This run uses the ASAP7 PDK with modified .lib files. The gates' delay, capacitance and power values were changed, so the results differ from those of the original ASAP7. The other PDK files (.lef, .gds, wire RC) are unchanged.

## src/rtl/ppl_ctrl_pkg.sv

```systemverilog
// ppl_ctrl_pkg: shared hold/clear codes and controller state encoding
package ppl_ctrl_pkg;
  localparam int HOLD_W = 3;
  localparam int CLEAR_W = 3;
  typedef enum logic [HOLD_W-1:0] {
    HOLD_NONE = 3'd0,
    HOLD_PC   = 3'd1,
    HOLD_ID   = 3'd2,
    HOLD_EX   = 3'd3,
    HOLD_PPL  = 3'd4
  } hold_e;
  typedef enum logic [CLEAR_W-1:0] {
    CLEAR_NONE = 3'd0,
    CLEAR_ID   = 3'd1,
    CLEAR_EX   = 3'd2,
    CLEAR_IDEX = 3'd3,
    CLEAR_PPL  = 3'd4
  } clear_e;
  typedef enum logic [1:0] {
    RUN      = 2'd0,
    MEM_WAIT = 2'd1,
    HALT     = 2'd2
  } state_e;
  function automatic logic load_use(
    input logic [2:0] rs1, input logic [2:0] rs2,
    input logic       rs1_use, input logic rs2_use,
    input logic [2:0] rd, input logic ld
  );
    return ld && rd != 3'd0 && ((rs1_use && rs1 == rd) || (rs2_use && rs2 == rd));
  endfunction
endpackage

```

## src/rtl/ppl_ctrl_if.sv

```systemverilog
// ppl_ctrl_if: pipeline hazard/stall controller signal bundle
interface ppl_ctrl_if;
  import ppl_ctrl_pkg::*;
  logic [2:0] ID_rs1;
  logic [2:0] ID_rs2;
  logic       ID_rs1_use;
  logic       ID_rs2_use;
  logic [2:0] EX_rd;
  logic       EX_load;
  logic       EX_jump;
  logic       mem_req;
  logic       mem_ack;
  logic       dbg_halt;
  hold_e      hold_flag;
  clear_e     clear_flag;
  logic       bus_err;
  logic       halted;
  logic [15:0] stall_cnt;
  modport master (
    output ID_rs1, ID_rs2, ID_rs1_use, ID_rs2_use, EX_rd, EX_load, EX_jump,
           mem_req, mem_ack, dbg_halt,
    input  hold_flag, clear_flag, bus_err, halted, stall_cnt
  );
  modport slave (
    input  ID_rs1, ID_rs2, ID_rs1_use, ID_rs2_use, EX_rd, EX_load, EX_jump,
           mem_req, mem_ack, dbg_halt,
    output hold_flag, clear_flag, bus_err, halted, stall_cnt
  );
endinterface

```

## src/rtl/ppl_ctrl.sv

```systemverilog
// ppl_ctrl: pipeline hold/clear controller with load-use, memory-wait timeout and debug halt
module ppl_ctrl
  import ppl_ctrl_pkg::*;
#(
  parameter int TIMEOUT = 255
) (
  input logic clk,
  input logic rst,
  ppl_ctrl_if.slave p
);
  state_e st, nxt;
  hold_e hold;
  clear_e clr;
  logic err;
  logic lu;
  logic [7:0] cnt;
  logic [15:0] stall;
  assign lu = load_use(p.ID_rs1, p.ID_rs2, p.ID_rs1_use, p.ID_rs2_use, p.EX_rd, p.EX_load);
  always_comb begin
    nxt = st;
    hold = HOLD_NONE;
    clr = CLEAR_NONE;
    err = 1'b0;
    if (rst) begin
      nxt = RUN;
      clr = CLEAR_PPL;
    end else begin
      case (st)
        RUN: begin
          if (p.mem_req && !p.mem_ack) begin
            hold = HOLD_PPL;
            nxt = MEM_WAIT;
          end else if (p.dbg_halt) begin
            hold = HOLD_PPL;
            nxt = HALT;
          end else if (p.EX_jump) begin
            clr = CLEAR_IDEX;
          end else if (lu) begin
            hold = HOLD_ID;
            clr = CLEAR_EX;
          end
        end
        MEM_WAIT: begin
          if (p.mem_ack) begin
            nxt = RUN;
          end else if (cnt == 8'(TIMEOUT)) begin
            err = 1'b1;
            clr = CLEAR_PPL;
            nxt = RUN;
          end else begin
            hold = HOLD_PPL;
          end
        end
        HALT: begin
          if (p.dbg_halt) hold = HOLD_PPL;
          else nxt = RUN;
        end
        default: nxt = RUN;
      endcase
    end
  end
  always_ff @(posedge clk) begin
    if (rst) begin
      st <= RUN;
      cnt <= 8'd0;
      stall <= 16'd0;
    end else begin
      st <= nxt;
      cnt <= (nxt == MEM_WAIT) ? cnt + 8'd1 : 8'd0;
      stall <= (hold != HOLD_NONE && stall != 16'hFFFF) ? stall + 16'd1 : stall;
    end
  end
  assign p.hold_flag = hold;
  assign p.clear_flag = clr;
  assign p.bus_err = err;
  assign p.halted = (st == HALT) && !rst;
  assign p.stall_cnt = stall;
endmodule

```

## src/flat_wrapper.sv

```systemverilog
// flat-port wrapper written by rule: the top's interface ports become plain ports
module ppl_ctrl_flat import ppl_ctrl_pkg::*;
#(
  parameter int TIMEOUT = 255
)
  (clk, rst, p_ID_rs1, p_ID_rs2, p_ID_rs1_use, p_ID_rs2_use, p_EX_rd, p_EX_load, p_EX_jump, p_mem_req, p_mem_ack, p_dbg_halt, p_hold_flag, p_clear_flag, p_bus_err, p_halted, p_stall_cnt);
  ppl_ctrl_if p_i ();
  input logic clk;
  input logic rst;
  input wire logic [$bits(p_i.ID_rs1)-1:0] p_ID_rs1;
  input wire logic [$bits(p_i.ID_rs2)-1:0] p_ID_rs2;
  input wire logic [$bits(p_i.ID_rs1_use)-1:0] p_ID_rs1_use;
  input wire logic [$bits(p_i.ID_rs2_use)-1:0] p_ID_rs2_use;
  input wire logic [$bits(p_i.EX_rd)-1:0] p_EX_rd;
  input wire logic [$bits(p_i.EX_load)-1:0] p_EX_load;
  input wire logic [$bits(p_i.EX_jump)-1:0] p_EX_jump;
  input wire logic [$bits(p_i.mem_req)-1:0] p_mem_req;
  input wire logic [$bits(p_i.mem_ack)-1:0] p_mem_ack;
  input wire logic [$bits(p_i.dbg_halt)-1:0] p_dbg_halt;
  output wire logic [$bits(p_i.hold_flag)-1:0] p_hold_flag;
  output wire logic [$bits(p_i.clear_flag)-1:0] p_clear_flag;
  output wire logic [$bits(p_i.bus_err)-1:0] p_bus_err;
  output wire logic [$bits(p_i.halted)-1:0] p_halted;
  output wire logic [$bits(p_i.stall_cnt)-1:0] p_stall_cnt;
  assign p_i.ID_rs1 = p_ID_rs1;
  assign p_i.ID_rs2 = p_ID_rs2;
  assign p_i.ID_rs1_use = p_ID_rs1_use;
  assign p_i.ID_rs2_use = p_ID_rs2_use;
  assign p_i.EX_rd = p_EX_rd;
  assign p_i.EX_load = p_EX_load;
  assign p_i.EX_jump = p_EX_jump;
  assign p_i.mem_req = p_mem_req;
  assign p_i.mem_ack = p_mem_ack;
  assign p_i.dbg_halt = p_dbg_halt;
  assign p_hold_flag = p_i.hold_flag;
  assign p_clear_flag = p_i.clear_flag;
  assign p_bus_err = p_i.bus_err;
  assign p_halted = p_i.halted;
  assign p_stall_cnt = p_i.stall_cnt;
  ppl_ctrl #(.TIMEOUT(TIMEOUT)) u_core (.clk(clk), .rst(rst), .p(p_i));
endmodule
```

## config.mk

```make
export PLATFORM = asap7
export DESIGN_NAME = ppl_ctrl_flat
export DESIGN_NICKNAME = d
export VERILOG_FILES = /design/src/rtl/ppl_ctrl_pkg.sv /design/src/rtl/ppl_ctrl_if.sv /design/src/rtl/ppl_ctrl.sv /design/src/flat_wrapper.sv
export SDC_FILE = /design/constraint.sdc
export NUM_CORES = 1
export LEC_CHECK = 0
export ABC_AREA = 1
export BUFFER_PORTS_ARGS = -buffer_cell BUFx2_ASAP7_75t_R
export CAP_MARGIN = 20
export CORE_MARGIN = 1
export CORE_UTILIZATION = 55
export CORNER = TC
export CTS_BUF_LIST = BUFx4_ASAP7_75t_R BUFx8_ASAP7_75t_R
export DETAILED_ROUTE_END_ITERATION = 12
export HOLD_SLACK_MARGIN = 15.0
export PLACE_DENSITY_LB_ADDON = 0.12
export SYNTH_ARGS = -nofsm -noshare
export SYNTH_HDL_FRONTEND = slang
export SYNTH_SLANG_ARGS = --single-unit
export TC_NLDM_LIB_FILES = /design/modified/asap7sc7p5t_AO_RVT_TT_nldm_211120.lib /design/modified/asap7sc7p5t_INVBUF_RVT_TT_nldm_220122.lib /design/modified/asap7sc7p5t_OA_RVT_TT_nldm_211120.lib /design/modified/asap7sc7p5t_SIMPLE_RVT_TT_nldm_211120.lib /design/modified/asap7sc7p5t_SEQ_RVT_TT_nldm_220123.lib
```

## constraint.sdc

```tcl
# times in ps, capacitances in fF
create_clock -name clk -period 460 [get_ports clk]
set_clock_uncertainty 5 [all_clocks]
set_input_delay 69 -clock clk [delete_from_list [all_inputs] [get_ports clk]]
set_output_delay 69 -clock clk [all_outputs]
set_load 2 [all_outputs]
```

## asap7_excerpts/config.mk

```make
# Some lines of asap7/config.mk
# A value set with ?= is a default, which the design's own settings replace.
export DONT_USE_CELLS          = *x1p*_ASAP7* *xp*_ASAP7*
export DONT_USE_CELLS          += SDF* ICG*
export MIN_ROUTING_LAYER       ?= M2
export MIN_CLK_ROUTING_LAYER   ?= M4
export MAX_ROUTING_LAYER       ?= M7
```

## asap7_excerpts/tech.lef

```lef
# Some lines of asap7/lef/asap7_tech_1x_201209.lef
LAYER M2
  TYPE ROUTING ;
  DIRECTION HORIZONTAL ;
  WIDTH 0.018 ;
  PITCH 0.045 0.036 ;
END M2
LAYER M3
  TYPE ROUTING ;
  DIRECTION VERTICAL ;
  PITCH 0.036 ;
  WIDTH 0.018 ;
END M3
LAYER M4
  TYPE ROUTING ;
  DIRECTION HORIZONTAL ;
  PITCH 0.048 ;
  WIDTH 0.024 ;
END M4
LAYER M5
  TYPE ROUTING ;
  DIRECTION VERTICAL ;
  PITCH 0.048 ;
  WIDTH 0.024 ;
END M5
LAYER M6
  TYPE ROUTING ;
  DIRECTION HORIZONTAL ;
  PITCH 0.064 ;
  WIDTH 0.032 ;
END M6
LAYER M7
  TYPE ROUTING ;
  DIRECTION VERTICAL ;
  PITCH 0.064 ;
  WIDTH 0.032 ;
  TYPE ROUTING ;
  DIRECTION VERTICAL ;
END M7
# Some lines of asap7/lef/asap7sc7p5t_28_R_1x_220121a.lef
SITE asap7sc7p5t
  CLASS CORE ;
  SIZE 0.054 BY 0.270 ;
END asap7sc7p5t
```

## asap7_excerpts/setRC.tcl

```tcl
# Some lines of asap7/setRC.tcl
# kohm/um and fF/um, for estimates until the routed wires are extracted.
set_layer_rc -layer M2 -resistance 4.62311E-02 -capacitance 1.84542E-01
set_layer_rc -layer M3 -resistance 3.63251E-02 -capacitance 1.53955E-01
set_layer_rc -layer M4 -resistance 2.03083E-02 -capacitance 1.89434E-01
set_layer_rc -layer M5 -resistance 1.93005E-02 -capacitance 1.71593E-01
set_layer_rc -layer M6 -resistance 1.18619E-02 -capacitance 1.76146E-01
set_layer_rc -layer M7 -resistance 1.25311E-02 -capacitance 1.47030E-01
set_wire_rc -signal -resistance 3.23151E-02 -capacitance 1.73323E-01
set_wire_rc -clock -resistance 5.13971E-02 -capacitance 1.44549E-01
```

## asap7_excerpts/modified/cells.lib

```liberty
/* modified .lib: these are not the original PDK's values */
/* Excerpt of the modified library that the flow read. It holds, for a selection of cell families,
   the type with the most instances after synthesis (run 1). Some cells of the worst setup path
   after synthesis (run 1) are included. Some of that path's arcs have their delay table, with only
   the index points near the path's slews and loads. Where several tables fit an arc's edges, the
   slowest sets its delay; tables that set no delay on this path are left out. Further tables are
   examples, with their first few index points only. Units and nominal conditions, the same in each
   file, are given once. Other cells, attributes and tables are omitted. */
/* /design/modified/asap7sc7p5t_AO_RVT_TT_nldm_211120.lib (modified) */
library (asap7sc7p5t_AO_RVT_TT_nldm_211120) {
  delay_model : table_lookup;
  capacitive_load_unit (1,ff);
  leakage_power_unit : "1pW";
  time_unit : "1ps";
  voltage_unit : "1V";
  nom_voltage : 0.7;
  lu_table_template (delay_template_7x7_x1) {
    variable_1 : input_net_transition;
    variable_2 : total_output_net_capacitance;
  }
  cell (AO21x1_ASAP7_75t_R) {
    area : 0.08748;
    leakage_power () {
      value : 101.92;
    }
    pin (Y) {
      direction : output;
      function : "(A1 * A2) + (B)";
      max_capacitance : 46.08;
      timing () {
        related_pin : "A1";
        timing_sense : positive_unate;
        timing_type : combinational;
        cell_rise (delay_template_7x7_x1) {
          index_1 ("5, 10, 20");
          index_2 ("0.72, 1.44");
          values ( \
            "18.3431, 21.9433", \
            "19.5619, 23.1604", \
            "21.8008, 25.4031" \
          );
        }
      }
    }
    pin (A1) {
      direction : input;
      capacitance : 0.622748;
    }
    pin (A2) {
      direction : input;
      capacitance : 0.638422;
    }
    pin (B) {
      direction : input;
      capacitance : 0.639225;
    }
  }
}
/* /design/modified/asap7sc7p5t_INVBUF_RVT_TT_nldm_220122.lib (modified) */
library (asap7sc7p5t_INVBUF_RVT_TT_nldm_211120) {
  lu_table_template (delay_template_7x7_x1) {
    variable_1 : input_net_transition;
    variable_2 : total_output_net_capacitance;
  }
  cell (BUFx2_ASAP7_75t_R) {
    area : 0.0729;
    leakage_power () {
      value : 85.9484;
    }
    pin (Y) {
      direction : output;
      function : "A";
      max_capacitance : 92.16;
      timing () {
        related_pin : "A";
        timing_sense : positive_unate;
        timing_type : combinational;
        cell_rise (delay_template_7x7_x1) {
          index_1 ("5, 10, 20");
          index_2 ("1.44, 2.88, 5.76");
          values ( \
            "11.1404, 13.3216, 17.252", \
            "12.3098, 14.4451, 18.4476", \
            "14.435, 16.5847, 20.4978" \
          );
        }
      }
    }
    pin (A) {
      direction : input;
      capacitance : 0.662506;
    }
  }
  cell (INVx1_ASAP7_75t_R) {
    area : 0.04374;
    leakage_power () {
      value : 52.6936;
    }
    pin (Y) {
      direction : output;
      function : "!A";
      max_capacitance : 46.08;
      timing () {
        related_pin : "A";
        timing_sense : negative_unate;
        timing_type : combinational;
        cell_fall (delay_template_7x7_x1) {
          index_1 ("20, 40, 80");
          index_2 ("1.44, 2.88");
          values ( \
            "13.1068, 18.0337", \
            "17.4661, 24.0915", \
            "23.2435, 32.5327" \
          );
        }
      }
    }
    pin (A) {
      direction : input;
      capacitance : 0.582732;
    }
  }
}
/* /design/modified/asap7sc7p5t_OA_RVT_TT_nldm_211120.lib (modified) */
library (asap7sc7p5t_OA_RVT_TT_nldm_211120) {
  lu_table_template (delay_template_7x7_x1) {
    variable_1 : input_net_transition;
    variable_2 : total_output_net_capacitance;
  }
  power_lut_template (power_template_7x7_x1) {
    variable_1 : input_transition_time;
    variable_2 : total_output_net_capacitance;
  }
  cell (OAI21x1_ASAP7_75t_R) {
    area : 0.11664;
    leakage_power () {
      value : 165.3;
    }
    pin (Y) {
      direction : output;
      function : "(!A1 * !A2) + (!B)";
      max_capacitance : 46.08;
      timing () {
        related_pin : "A1";
        timing_sense : negative_unate;
        timing_type : combinational;
        cell_rise (delay_template_7x7_x1) {
          index_1 ("5, 10, 20, 40");
          index_2 ("1.44, 2.88");
          values ( \
            "9.88605, 14.1279", \
            "11.0452, 15.3139", \
            "13.5173, 17.8007", \
            "17.6171, 22.719" \
          );
        }
      }
      internal_power () {
        related_pin : "B";
        when : "(!A1 * A2)";
        rise_power (power_template_7x7_x1) {
          index_1 ("5, 10, 20");
          index_2 ("0.72, 1.44, 2.88");
          values ( \
            "0.343416, 0.347105, 0.353031", \
            "0.333413, 0.340093, 0.342521", \
            "0.329066, 0.331018, 0.33872" \
          );
        }
      }
    }
    pin (A1) {
      direction : input;
      capacitance : 1.29038;
    }
    pin (A2) {
      direction : input;
      capacitance : 1.1049;
    }
    pin (B) {
      direction : input;
      capacitance : 1.4508;
    }
  }
}
/* /design/modified/asap7sc7p5t_SIMPLE_RVT_TT_nldm_211120.lib (modified) */
library (asap7sc7p5t_SIMPLE_RVT_TT_nldm_211120) {
  lu_table_template (delay_template_7x7_x1) {
    variable_1 : input_net_transition;
    variable_2 : total_output_net_capacitance;
  }
  power_lut_template (power_template_7x7_x1) {
    variable_1 : input_transition_time;
    variable_2 : total_output_net_capacitance;
  }
  cell (AND3x1_ASAP7_75t_R) {
    area : 0.08748;
    leakage_power () {
      value : 100.76;
    }
    pin (Y) {
      direction : output;
      function : "(A * B * C)";
      max_capacitance : 46.08;
      timing () {
        related_pin : "A";
        timing_sense : positive_unate;
        timing_type : combinational;
        cell_rise (delay_template_7x7_x1) {
          index_1 ("5, 10, 20");
          index_2 ("0.72, 1.44");
          values ( \
            "19.0558, 22.3465", \
            "20.1831, 23.515", \
            "22.6766, 25.9127" \
          );
        }
      }
    }
    pin (A) {
      direction : input;
      capacitance : 0.501292;
    }
    pin (B) {
      direction : input;
      capacitance : 0.470063;
    }
    pin (C) {
      direction : input;
      capacitance : 0.469446;
    }
  }
  cell (NAND2x1_ASAP7_75t_R) {
    area : 0.08748;
    leakage_power () {
      value : 82.112;
    }
    pin (Y) {
      direction : output;
      function : "(!A) + (!B)";
      max_capacitance : 46.08;
      timing () {
        related_pin : "A";
        timing_sense : negative_unate;
        timing_type : combinational;
        cell_rise (delay_template_7x7_x1) {
          index_1 ("5, 10, 20, 40");
          index_2 ("0.72, 1.44, 2.88");
          values ( \
            "8.50922, 10.9399, 15.6807", \
            "9.91585, 12.4263, 17.1513", \
            "12.9156, 15.3787, 20.1622", \
            "17.4918, 20.7626, 26.3591" \
          );
        }
      }
      internal_power () {
        related_pin : "B";
        rise_power (power_template_7x7_x1) {
          index_1 ("5, 10");
          index_2 ("0.72, 1.44");
          values ( \
            "0.178383, 0.185479", \
            "0.171366, 0.176925" \
          );
        }
      }
    }
    pin (A) {
      direction : input;
      capacitance : 1.109;
    }
    pin (B) {
      direction : input;
      capacitance : 1.10917;
    }
  }
  cell (NOR2x1_ASAP7_75t_R) {
    area : 0.08748;
    leakage_power () {
      value : 93.5516;
    }
    pin (Y) {
      direction : output;
      function : "(!A * !B)";
      max_capacitance : 46.08;
      timing () {
        related_pin : "B";
        timing_sense : negative_unate;
        timing_type : combinational;
        cell_fall (delay_template_7x7_x1) {
          index_1 ("10, 20");
          index_2 ("0.72, 1.44");
          values ( \
            "8.69845, 11.08", \
            "11.2148, 14.2407" \
          );
        }
      }
    }
    pin (A) {
      direction : input;
      capacitance : 1.06144;
    }
    pin (B) {
      direction : input;
      capacitance : 1.07821;
    }
  }
  cell (OR2x2_ASAP7_75t_R) {
    area : 0.08748;
    leakage_power () {
      value : 147.182;
    }
    pin (Y) {
      direction : output;
      function : "(A) + (B)";
      max_capacitance : 92.16;
      timing () {
        related_pin : "B";
        timing_sense : positive_unate;
        timing_type : combinational;
        cell_fall (delay_template_7x7_x1) {
          index_1 ("20, 40, 80");
          index_2 ("1.44, 2.88, 5.76");
          values ( \
            "26.2288, 29.5163, 34.9875", \
            "31.9355, 35.2722, 40.7713", \
            "39.9888, 43.4746, 49.1473" \
          );
        }
      }
    }
    pin (A) {
      direction : input;
      capacitance : 0.450978;
    }
    pin (B) {
      direction : input;
      capacitance : 0.46348;
    }
  }
  cell (TIELOx1_ASAP7_75t_R) {
    area : 0.04374;
    leakage_power () {
      value : 1.04302;
    }
    pin (L) {
      direction : output;
      function : "0";
    }
  }
  cell (XNOR2x2_ASAP7_75t_R) {
    area : 0.16038;
    pin (Y) {
      direction : output;
      function : "(A * B) + (!A * !B)";
      max_capacitance : 92.16;
      timing () {
        related_pin : "B";
        timing_sense : negative_unate;
        timing_type : combinational;
        when : "!A";
        cell_fall (delay_template_7x7_x1) {
          index_1 ("5, 10, 20");
          index_2 ("1.44, 2.88");
          values ( \
            "32.423, 35.8946", \
            "33.8324, 37.2719", \
            "36.3263, 39.7889" \
          );
        }
      }
    }
    pin (A) {
      direction : input;
      capacitance : 0.81703;
    }
    pin (B) {
      direction : input;
      capacitance : 0.789892;
    }
  }
  cell (XOR2x2_ASAP7_75t_R) {
    area : 0.16038;
    leakage_power () {
      value : 191.436;
    }
    pin (Y) {
      direction : output;
      function : "(A * !B) + (!A * B)";
      max_capacitance : 92.16;
    }
    pin (A) {
      direction : input;
      capacitance : 0.773503;
    }
    pin (B) {
      direction : input;
      capacitance : 0.816506;
    }
  }
}
/* /design/modified/asap7sc7p5t_SEQ_RVT_TT_nldm_220123.lib (modified) */
library (asap7sc7p5t_SEQ_RVT_TT_nldm_220123) {
  lu_table_template (delay_template_7x7) {
    variable_1 : input_net_transition;
    variable_2 : total_output_net_capacitance;
  }
  power_lut_template (passive_power_template_7x1) {
    variable_1 : input_transition_time;
  }
  cell (DFFHQNx1_ASAP7_75t_R) {
    area : 0.2916;
    leakage_power () {
      value : 165.411;
    }
    pin (QN) {
      direction : output;
      function : "IQN";
      max_capacitance : 46.08;
      timing () {
        related_pin : "CLK";
        timing_sense : non_unate;
        timing_type : rising_edge;
        cell_rise (delay_template_7x7) {
          index_1 ("5, 10");
          index_2 ("0.72, 1.44");
          values ( \
            "29.0691, 32.0903", \
            "30.139, 33.1636" \
          );
        }
      }
    }
    pin (CLK) {
      direction : input;
      capacitance : 0.43201;
      internal_power () {
        when : "(!D * !QN)";
        fall_power (passive_power_template_7x1) {
          index_1 ("5, 10");
          values ( \
            "0.608267, 0.604629" \
          );
        }
      }
    }
    pin (D) {
      direction : input;
      capacitance : 0.508528;
    }
    ff (IQN,IQNN) {
      clocked_on : "CLK";
      next_state : "!D";
    }
  }
}
```

# results with the modified .lib
Word-level counts from Yosys, hierarchy flattened
Index checks and enable logic that the tools add are counted.

Output and inout port bits: 24. Bits in registers: 26. Input port bits: 18.

Reduce and logical (&&, ||, !) cells: 14. Add/sub/neg operators: 2. Bitwise operators: 1. Mux-type cells: 27. Equal/unequal tests: 7.

Operator list (count): two-way mux 3 bit (13); adder 16 x 1 -> 16 bit (second input constant) (1); != test 16 bit (second input constant) (1); two-way mux 2 bit (7); case mux 3 bit (3 select lines) (1); adder 8 x 1 -> 8 bit (second input constant) (1); == test 8 bit (second input constant) (1); logical AND 1 bit (7); == test 3 bit (2); case mux 2 bit (3 select lines) (1); case mux 3 bit (2 select lines) (1); nonzero test 3 bit (2); == test 2 x 1 -> 1 bit (second input constant) (2); two-way mux 1 bit (4); == test 2 bit (second input constant) (1); zero test 1 bit (2); zero test 2 bit (1); OR reduction 2 bit (1); logical OR 1 bit (1); inverter 1 bit (1).

Longest topological paths before layout
Gate-level depths: netlist (run 1).

Depth after elaboration: 12. Gate-level depth with buffers: 11. Mapped depth without buffers: 10.

Worst setup path after synthesis (run 1)
Ideal clock, no wire load.

Kind: input to output. Start point: input p_ID_rs1[0]. End point: output p_clear_flag[1]. Slack: 202.7 ps. Buffers on the path: 0. Cell stages on the path: 6. Data arrival time: 183.3 ps. Data required time: 386.0 ps. Cell sequence: XNOR2x2 > NAND2x1 > NOR2x1 > OAI21x1 > INVx1 > OR2x2.

Cells in the longest elaborated chain, start to end: 10.

Ends and longest elaborated chain: from (decl) (line flat_wrapper.sv:10) `input wire logic [$bits(p_i.ID_rs1)-1:0] p_ID_rs1;`; == test 3 bit (line ppl_ctrl_pkg.sv:29) `return ld && rd != 3'd0 && ((rs1_use && rs1 == rd) || (rs2_use && rs2 == rd));`; logical AND 1 bit (line ppl_ctrl_pkg.sv:29); logical OR 1 bit (line ppl_ctrl_pkg.sv:29); logical AND 1 bit (line ppl_ctrl_pkg.sv:29); two-way mux 2 bit (line ppl_ctrl.sv:38) `end else if (lu) begin`; two-way mux 3 bit (line ppl_ctrl.sv:36) `end else if (p.EX_jump) begin`; two-way mux 3 bit (line ppl_ctrl.sv:33) `end else if (p.dbg_halt) begin`; two-way mux 3 bit (line ppl_ctrl.sv:30) `if (p.mem_req && !p.mem_ack) begin`; case mux 3 bit (2 select lines) (line ppl_ctrl.sv:28) `case (st)`; two-way mux 3 bit (line ppl_ctrl.sv:24) `if (rst) begin`; to (decl) (line flat_wrapper.sv:21) `output wire logic [$bits(p_i.clear_flag)-1:0] p_clear_flag;`.

No other way between the ends.

Worst setup path in the final report (run 1)
Start point: register u_core.stall[0] (netlist: u_core.p.stall_cnt[0]). End point: register u_core.stall[9] (netlist: u_core.p.stall_cnt[9]).

Cells in the longest elaborated chain, start to end: 2. Elaborated cells on any way between the ends: 3. Those cells by class: add/sub (1); eq/ne (1); reduce/logical (1).

Ends and longest elaborated chain: from (decl) (line ppl_ctrl.sv:17) `logic [15:0] stall;`; from (signal assigned) (line ppl_ctrl.sv:70) `stall <= (hold != HOLD_NONE && stall != 16'hFFFF) ? stall + 16'd1 : stall;`; parallel branches: the longest is 2 deep, another holds adder 16 x 1 -> 16 bit.

Parallel ways; which one is timed is not known. A chain may end at the register's enable or synchronous reset.

The excerpt's cells in the synthesized netlist (run 1)
Instances and area: INVx1 (count 31, total area 1.356 sq um); OAI21x1 (count 28, total area 3.266 sq um); DFFHQNx1 (count 26, total area 7.582 sq um); NAND2x1 (count 22, total area 1.925 sq um); NOR2x1 (count 20, total area 1.750 sq um); AND3x1 (count 13, total area 1.137 sq um); XOR2x2 (count 6, total area 0.962 sq um); XNOR2x2 (count 5, total area 0.802 sq um); BUFx2 (count 4, total area 0.292 sq um); AO21x1 (count 3, total area 0.262 sq um); OR2x2 (count 3, total area 0.262 sq um); TIELOx1 (count 1, total area 0.044 sq um); types not in the excerpt (15) (count 46, total area 5.905 sq um); all cells (count 208, total area 25.544 sq um).

Cell delays on the worst setup path before layout (run 1)
Ideal clock, no wire load.

Kind: input to output. Input arrival: 69.0 ps.

Arc by arc: XNOR2x2 (arc B -> Y, edge in and out rise -> fall, input transition 0.0 ps, output load 1.07 fF, cell delay 30.1 ps); NAND2x1 (arc A -> Y, edge in and out fall -> rise, input transition 10.3 ps, output load 1.08 fF, cell delay 11.2 ps); NOR2x1 (arc B -> Y, edge in and out rise -> fall, input transition 13.6 ps, output load 1.27 fF, cell delay 11.6 ps); OAI21x1 (arc A1 -> Y, edge in and out fall -> rise, input transition 14.2 ps, output load 2.74 fF, cell delay 15.9 ps); INVx1 (arc A -> Y, edge in and out rise -> fall, input transition 23.7 ps, output load 2.46 fF, cell delay 17.6 ps); OR2x2 (arc B -> Y, edge in and out fall -> fall, input transition 20.9 ps, output load 2.00 fF, cell delay 27.8 ps).

Data arrival time: 183.3 ps. Data required time: 386.0 ps. Slack: 202.7 ps.

# results with the modified .lib
==> flow_summary.ini, run 1 <==
[status]
outcome = completed

[place]
hpwl_um = 307.8
pre_cts_ws_ps = 144.8
gp_congestion = 0.5184
port_buffers = 40
dpl-instance-area_um2 = 29.39
place_inst = 291

[grt]
grt_pass1_vias = 1680
use_m3_pct = 13.07
gr-usage-m2_pct = 13.05
gr-max-usage-layer = M3
overflow = 0
track_usage_pct = 6.417
grt_pass1_wl_um = 665
grt_max_degree = 27
grtUsagem4_pct = 3.034

[pwr]
p_int_mw = 0.09628
irDropWorstVdd_uv = 1442
clockPowerShare_pct = 22.8
p_leak_nw = 21.69
switching_share_pct = 29.27
p_seq_share_pct = 56.0
p_per_area_nw_per_um2 = 4558
p_switching_mw = 0.03986
p_comb_share_pct = 21.2
power.total_mw = 0.1362

[floorplanning]
io_pins = 42
die_y_um = 8.814
initial_core_util_pct = 58.40
die_area_um2 = 77.69
rows = 24
core_um2 = 43.74
die_w_um = 8.814

[clocking]
hold_buffers = 0
clk_pin_slew_ps = 17
numCtsBuffers = 3
post_cts_resized = 0
htree_levels = 1
postCtsSetupBuffers = 0
clock_latency_ps = 35
cts_tree = done
cts_sinks = 26
clock-root-buffer = BUFx4
cts_max_path_buffers = 2

[detailed_routing]
drt-wirelength-per-cell_um = 1.261
drt_iter0_markers = 10
viasPerCell = 5.651
totalWireLength_um = 372
ant_nets = 0
remaining_drc_errors = 0
via_count = 1667
dr.pass1.iters = 3

[sta]
setup_violations = 0
layout_setup_ws_ps = 162.1
fin_crit_ps = 297.9
final_max_slew_viol_count = 0
tns_ps = 0
fmax_ghz = 3.357
relSlewSlack_pct = 34.78
worst_pin_slew_ps = 208.7
post-route-period-util_pct = 64.77
report.final.hold_viol_count = 0
holdWs_ps = 40.52
rsz0062_at_grt = no

[synthesis]
syn-cell-area_um2 = 25.54
yosysTopAreaCell = DFFHQNx1
synth_top_area_share_pct = 29.68
synthArstFlopShare_pct = 0
ys_types = 27
yosysMostFrequentCell = INVx1
synth_top_cells_by_count = 31 x INVx1, 28 x OAI21x1, 26 x DFFHQNx1, 22 x NAND2x1, 20 x NOR2x1
avgSynthCellArea_um2 = 0.1228
synthCells = 208
ys_warn_count = 1
synthTopCellsByArea = DFFHQNx1 30%, OAI21x1 13%, NAND2x1 7.5%
ys_seq_area_share_pct = 29.68
synthesis.nets = 226
ys_ff_latch = 26
synthFlopType = DFFHQNx1

[worst_setup_path]
critPathArrivalTime_ps = 321
cp-end-kind = flop
critPathBufInv = 0
path_cells = NOR2x2, NAND3x2, NOR3x2, NAND3x2, OAI21x1, NOR2x1, NOR2x1
path_class = reg -> reg
startpoint_type = flop
critical_path_required_ps = 483
cp_max_fo = 26
crit_path_max_incr_delay_ps = 94
crit_family = simple AND/OR/NAND/NOR gates
crit_slowest_cell = OAI21x1

[cells_and_area]
fin_nets = 266
multi_input_area_um2 = 15.66
drive_gt1_share_pct = 37.65
design_area_um2 = 29.87
finalNonFillerCells = 295
syn2layout_area_growth_pct = 16.95
seqCellArea_um2 = 7.582
fillers = 268
utilization_pct = 68.30
antennaDiodeCount = 0

[min_path]
hold_class = reg -> reg

[run]
drv_cap = 0
-- layer usage --
layer  vias to the layer above  wire length (µm)  share of wire [%]
M1                         716                 -                  -
M2                         860               143                 38
M3                          66               182                 49
M4                          25                31                8.3
M5                           0                15                4.0
M6                           0                 0                  0
M7                           -                 0                  0
-- power groups by stage --
stage          clock [mW]  combinational [mW]  sequential (mW)
3_3_place_gp            0              0.0288           0.0787
3_5_place_dp            0              0.0290           0.0787
5_1_grt            0.0330              0.0302           0.0763
4_1_cts            0.0313              0.0290           0.0763
2_1_floorplan           0              0.0239           0.0785
6_report           0.0310              0.0288           0.0763
-- registers in the layout, summed over array words and instances, names as in the netlist --
name	count
u_core.st	2
u_core.p.stall_cnt	16
u_core.cnt	8
-- path summary, 6_finish.rpt --
path                                              from                     end  slack [ps]  depth (start not counted)
worst max-delay path             u_core.p.stall_cnt[0]   u_core.p.stall_cnt[9]         162                          7
worst min-delay path            u_core.p.stall_cnt[12]  u_core.p.stall_cnt[12]          41                          3
worst max register to register   u_core.p.stall_cnt[0]   u_core.p.stall_cnt[9]         162                          7
worst min register to register  u_core.p.stall_cnt[12]  u_core.p.stall_cnt[12]          41                          3
-- kinds of logic after synthesis --
family	share of synthesized area, %
flops	29.68
xor+xnor	6.906
other cells	0.1712
simple gates	38.87
compound gates	15.53
buf+inv	8.847
-- worst min-delay path: cells and delay by family, from the launching register on --
family                 cells  cell delay [ps]
AND/OR/NAND/NOR            1                6
buffers and inverters      1                7
flip-flops                 1               34
AO/OA/AOI/OAI              1                7
-- area by class of cell --
| type | count | share of cell area (%) |
|---|---|---|
| multi-input cells | 138 | 52.42 |
| flip-flops and latches | 26 | 25.38 |
| repair buffers | 41 | 10.05 |
| inverters | 37 | 5.710 |
| well taps | 48 | 4.685 |
| clock buffers | 4 | 1.611 |
| tie cells | 1 | 0.1464 |
-- layout by cell type, fill, tap and decap left out --
master,instances
OR2x2,3
NOR2x2,12
OAI21x1,28
NAND2x1,22
AND2x2,8
AND4x1,1
INVx2,6
AND3x1,13
XNOR2x2,5
BUFx8,1
NAND3x2,2
NAND2x2,2
OA21x2,2
DFFHQNx1,26
XOR2x2,6
TIELOx1,1
BUFx2,40
NOR2x1,20
NAND3x1,3
INVx1,31
OA211x2,1
BUFx3,1
NOR3x2,1
OR3x1,2
NOR3x1,3
BUFx4,3
AO21x1,3
AOI21x1,1
(Power assumes the default switching activity.)
==> inputs of run 2 (changes only) <==
- clock period: 460 -> 290 ps (I/O delays scaled with it)
# results with the modified .lib
==> run 2 against run 1 <==
Non-clock buffer count is 2 higher. Flip-flop and latch count stayed put. Register-to-register slack lost 110 ps. Critical path type is now reg -> out. Routed wire length fell by 0.81%. Sequential share of layout area stayed put. Critical path depth unchanged. Power grew 53%. Largest power group unchanged. Final area did not move.
==> flow_summary.ini, run 2 (same netlist as run 1, synthesis figures left out) <==
[status]
outcome = completed

[worst_setup_path]
critical_path_required_ps = 242
crit_cells = 7
path_class = reg -> out
ff2ff_setup_slack_ps = 56
path_cells = AND2x2, NAND2x1, NOR3x1, OAI21x1, INVx1, OR2x2, BUFx2
critPathBufInv = 2
crit_family = simple AND/OR/NAND/NOR gates
crit-reg2reg-capture = u_core.p.stall_cnt[6]
crit_path_max_incr_delay_ps = 39
crit_slowest_cell = DFFHQNx1
critPathArrivalTime_ps = 193
reg2reg_from = u_core.p.stall_cnt[0]
cp_max_fo = 4
worst-r2r-cell-count = 9
startpoint_type = flop
cp-end-kind = output pin

[min_path]
hold_class = in -> reg
min_to = u_core.p.stall_cnt[14]
hp-start = rst
hold-path-cell-count = 2

[floorplanning]
rows = 24
die_w_um = 8.814
initial_core_util_pct = 58.40
die_area_um2 = 77.69
die_y_um = 8.814
io_pins = 42
core_um2 = 43.74

[grt]
grt_pass1_wl_um = 659
grt_max_degree = 22
track_usage_pct = 6.399
grt_pass1_vias = 1659
overflow = 0

[clocking]
htree_levels = 1
numCtsBuffers = 3
cts_tree = done
clock-root-buffer = BUFx4
postCtsSetupBuffers = 0
clock_latency_ps = 34
clk_pin_slew_ps = 16
post_cts_resized = 0
cts_sinks = 26
cts_max_path_buffers = 2
hold_buffers = 0

[detailed_routing]
ant_nets = 0
dr.pass1.iters = 3
viasPerCell = 5.486
via_count = 1624
remaining_drc_errors = 0
totalWireLength_um = 369
drt_iter0_markers = 17
drt-wirelength-per-cell_um = 1.247

[pwr]
p_leak_nw = 21.70
p_per_area_nw_per_um2 = 6968
irDropWorstVdd_uv = 1923

[sta]
rsz0062_at_grt = no
tns_ps = 0
worst_pin_slew_ps = 60.11
final_max_slew_viol_count = 0
relSlewSlack_pct = 81.22
fmax_ghz = 4.138
report.final.hold_viol_count = 0
post-route-period-util_pct = 83.32
setup_violations = 0
fin_crit_ps = 241.6

[cells_and_area]
drive_gt1_share_pct = 37.90
syn2layout_area_growth_pct = 16.95
largest_reg_flops = 16
final_common_cell = BUFx2
design_area_um2 = 29.87
layout_common_cells = 40 x BUFx2, 31 x INVx1, 28 x OAI21x1
antennaDiodeCount = 0
fillers = 258
fin_nets = 268

[place]
hpwl_um = 312.5
port_buffers = 40
gp_congestion = 0.5158
dpl-instance-area_um2 = 29.57

[run]
drv_cap = 0
## run 2: cell types whose count changed in the layout (fill, tap and decap cells not counted)
cell	change
BUFx8	-1
BUFx3	+2
## run 2: power by group
part / total, mW / internal, mW / switching (mW)
logic: 0.0461 / 0.0170 / 0.0291
registers: 0.121 / 0.117 / 0.00387
clock network: 0.0408 / 0.0118 / 0.0290
total: 0.208 / 0.146 / 0.0620
## run 2: through the flow
stage	hold WS (ps)	setup WS [ps]	utilization [%]	total power [mW]	cells
3_3_place_gp	40.08	56.48	67.60	0.1713	293
3_5_place_dp	40.09	52.99	67.60	0.1716	293
2_1_floorplan	37.19	58.02	-	0.1623	208
4_1_cts	17.03	47.25	68.30	0.2101	296
5_1_grt	18.05	41.64	68.30	0.2142	296
6_report	17.90	48.36	68.30	0.2082	296
## run 2: layout make-up
class	instances	area (µm²)	share of cell area, %
multi-input combinational	138	15.66	52.42
sequential	26	7.582	25.38
timing repair buffer	43	3.178	10.64
inverter	37	1.706	5.710
tap	48	1.400	4.685
clock buffer	3	0.3062	1.025
tie	1	0.04374	0.1464
## run 2: metal layers
| metal | up-vias | global-route usage, % | wire (µm) |
|---|---|---|---|
| M7 | - | 0 | 0 |
| M6 | 0 | 0 | 0 |
| M5 | 0 | 2.116 | 18 |
| M4 | 25 | 3.034 | 29 |
| M3 | 59 | 12.91 | 184 |
| M2 | 822 | 13.06 | 136 |
| M1 | 718 | - | - |
## run 2: worst max path at each step
stage                          start               endpoint
2_1_floorplan  u_core.p.stall_cnt[0]  u_core.p.stall_cnt[0]
3_3_place_gp   u_core.p.stall_cnt[0]  u_core.p.stall_cnt[5]
3_5_place_dp   u_core.p.stall_cnt[0]  u_core.p.stall_cnt[6]
4_1_cts                 u_core.st[0]        p_clear_flag[1]
5_1_grt                 u_core.st[0]        p_clear_flag[1]
6_report                u_core.st[0]        p_clear_flag[1]
==> inputs of run 3 (changes only) <==
- ABC_AREA: 1 -> 0
- CORE_UTILIZATION: 55 -> 50
- clock period: 290 -> 204 ps (I/O delays scaled with it)
# results with the modified .lib
==> run 3 against run 2 <==
The run now ends with negative setup slack unresolved. Sequential power grew 35%. Worst setup slack lost 100 ps. Critical endpoint is now u_core.p.stall_cnt[4]. Clock power grew 57%. Non-clock buffer count grew 43. Cell count grew 2.0%. Critical path depth grew 1.
==> flow_summary.ini, run 3 <==
[status]
outcome = finished with violations
failed_checks = negative setup slack

[place]
pre_cts_ws_ps = -56.96
place_inst = 286
hpwl_um = 351.2
port_buffers = 40
gp_congestion = 0.5075

[synthesis]
synth_top_area_share_pct = 36.19
synthesis.nets = 192
yosysTopAreaCell = DFFHQNx1
ys_types = 28
syn-cell-area_um2 = 20.95
ys_seq_area_share_pct = 36.19
synthArstFlopShare_pct = 0
synthTopCellsByArea = DFFHQNx1 36%, AND3x1 9.6%, AO21x1 5.4%
ys_ff_latch = 26
synthCells = 174
avgSynthCellArea_um2 = 0.1204
ys_warn_count = 1
synth_top_cells_by_count = 26 x DFFHQNx1, 26 x INVx1, 23 x AND3x1, 13 x AO21x1, 13 x NAND2x1
synthFlopType = DFFHQNx1

[min_path]
hp-start = p_dbg_halt
hold-path-cell-count = 3
hold_class = in -> reg
min_to = u_core.st[1]

[clocking]
cts_sinks = 26
htree_levels = 1
clock-root-buffer = BUFx4
cts_max_path_buffers = 2
clk_pin_slew_ps = 19
numCtsBuffers = 3
clock_latency_ps = 35
cts_tree = done

[cells_and_area]
syn2layout_area_growth_pct = 41.34
largest_reg_flops = 16
utilization_pct = 74.21
fin_nets = 275
finalNonFillerCells = 302
layout_common_cells = 44 x BUFx3, 36 x BUFx2, 26 x DFFHQNx1
drive_gt1_share_pct = 46.88
final_common_cell = BUFx3
antennaDiodeCount = 0

[sta]
fmax_ghz = 3.903
layout_setup_ws_ps = -52.22
rsz0062_at_grt = yes
final_max_slew_viol_count = 0
post-route-period-util_pct = 125.6
relSlewSlack_pct = 89.73
fin_crit_ps = 256.2
report.final.hold_viol_count = 0
setup_violations = 22
holdWs_ps = 22.85
worst_pin_slew_ps = 32.86

[worst_setup_path]
reg2reg_from = u_core.cnt[1]
cp-end-kind = flop
critPathBufInv = 2
crit_path_max_incr_delay_ps = 50
worst-r2r-cell-count = 8
crit_family = compound AO/OA/AOI/OAI gates
crit-reg2reg-capture = u_core.p.stall_cnt[4]
ff2ff_setup_slack_ps = -52
path_class = reg -> reg
path_cells = OR5x1, BUFx3, OA22x2, AO22x2, AO21x2, BUFx6f, AO21x1, OA211x2
critPathArrivalTime_ps = 284
crit_slowest_cell = OR5x1
critical_path_required_ps = 232
startpoint_type = flop
crit_cells = 8
cp_max_fo = 8

[detailed_routing]
drt-wirelength-per-cell_um = 1.493
viasPerCell = 5.954
ant_nets = 0
via_count = 1798
drt_iter0_markers = 20
totalWireLength_um = 451
dr.pass1.iters = 2
remaining_drc_errors = 0

[floorplanning]
die_y_um = 8.473
initial_core_util_pct = 52.50
core_um2 = 39.91
rows = 23
die_w_um = 8.473
io_pins = 42
die_area_um2 = 71.79

[pwr]
power.total_mw = 0.2755
switching_share_pct = 26.47
p_leak_nw = 24.34
p_comb_share_pct = 17.5
p_int_mw = 0.2026
p_switching_mw = 0.07294
clockPowerShare_pct = 23.2
p_per_area_nw_per_um2 = 9304
p_seq_share_pct = 59.3
irDropWorstVdd_uv = 4118

[grt]
grt_max_degree = 16
overflow = 0
grt_pass1_wl_um = 731
track_usage_pct = 8.027
grt_pass1_vias = 1829

[run]
drv_cap = 0
## run 3: cell types whose count changed in the layout (fill, tap and decap cells not counted), moves of 10 or more
| cell | delta |
|---|---|
| BUFx3 | +41 |
| OAI21x1 | -26 |
| NOR2x1 | -15 |
| NOR2x2 | -12 |
| NAND2x1 | -11 |
| AND3x1 | +10 |
| AO21x1 | +10 |
## run 3: tightest hold or removal path: stages
cell and delay, ps:
BUFx2 11, AND3x1 14, AND2x2 16
## run 3: cells by family (layout without fill, tap and decap cells)
| logic type | Yosys count | after routing | share of synthesized area (%) |
|---|---|---|---|
| and+or+nand+nor | 77 | 77 | 34.03 |
| buffers and inverters | 34 | 116 | 9.116 |
| AOI/OAI and AO/OA | 28 | 28 | 14.34 |
| DFF | 26 | 26 | 36.19 |
| xor gates and xnor gates | 8 | 8 | 6.124 |
| other | 1 | 1 | 0.2088 |
## run 3: power by group through the flow
stage / logic (mW) / registers, mW / clock network [mW]
6_report: 0.0481 / 0.163 / 0.0640
2_1_floorplan: 0.0275 / 0.170 / 0
4_1_cts: 0.0466 / 0.164 / 0.0648
5_1_grt: 0.0506 / 0.163 / 0.0689
3_3_place_gp: 0.0415 / 0.169 / 0
3_5_place_dp: 0.0421 / 0.169 / 0
## run 3: how the worst max path moves through the flow
stage | from | end
global route | u_core.cnt[1] | p_clear_flag[2]
CTS | u_core.cnt[4] | p_clear_flag[2]
global placement | u_core.p.stall_cnt[6] | u_core.p.stall_cnt[10]
detailed placement | u_core.p.stall_cnt[6] | u_core.p.stall_cnt[10]
finish | u_core.cnt[1] | u_core.p.stall_cnt[4]
floorplan | u_core.cnt[2] | u_core.p.stall_cnt[4]
## run 3: area by class of cell
type                    count  area (µm²)
multi-input cells         113       11.77
fillers                   221       10.29
flip-flops and latches     26       7.582
repair buffers             86       7.348
well taps                  46       1.341
inverters                  26       1.152
clock buffers               3      0.3062
clock inverters             1     0.07290
tie cells                   1     0.04374
## run 3: metal layers
metal / global-route usage (%) / up-vias / routed length, µm
M1: - / 756 / -
M2: 14.90 / 923 / 145
M3: 18.30 / 91 / 246
M4: 2.561 / 28 / 37
M5: 3.063 / 0 / 21
M6: 0 / 0 / 0
M7: 0 / - / 0
## run 3: repair_timing
| item | in CTS | in global routing |
|---|---|---|
| pin swaps | 14 | 9 |
| setup buffers | 6 | 4 |
| gates cloned | 1 | 0 |
| hold buffers | 1 | 0 |
| setup endpoints to repair | 21 | 21 |
| endpoints found under the hold margin | 1 | 0 |
| resized for setup | 12 | 2 |
## run 3: per-stage QoR
step	instance area, µm²	setup TNS (ps)
after floorplan	20.97	-809.9
after global placement	27.54	-790.1
after detailed placement	27.54	-835.3
after CTS	29.03	-926.8
after global routing	29.61	-1015
final	29.61	-919.3
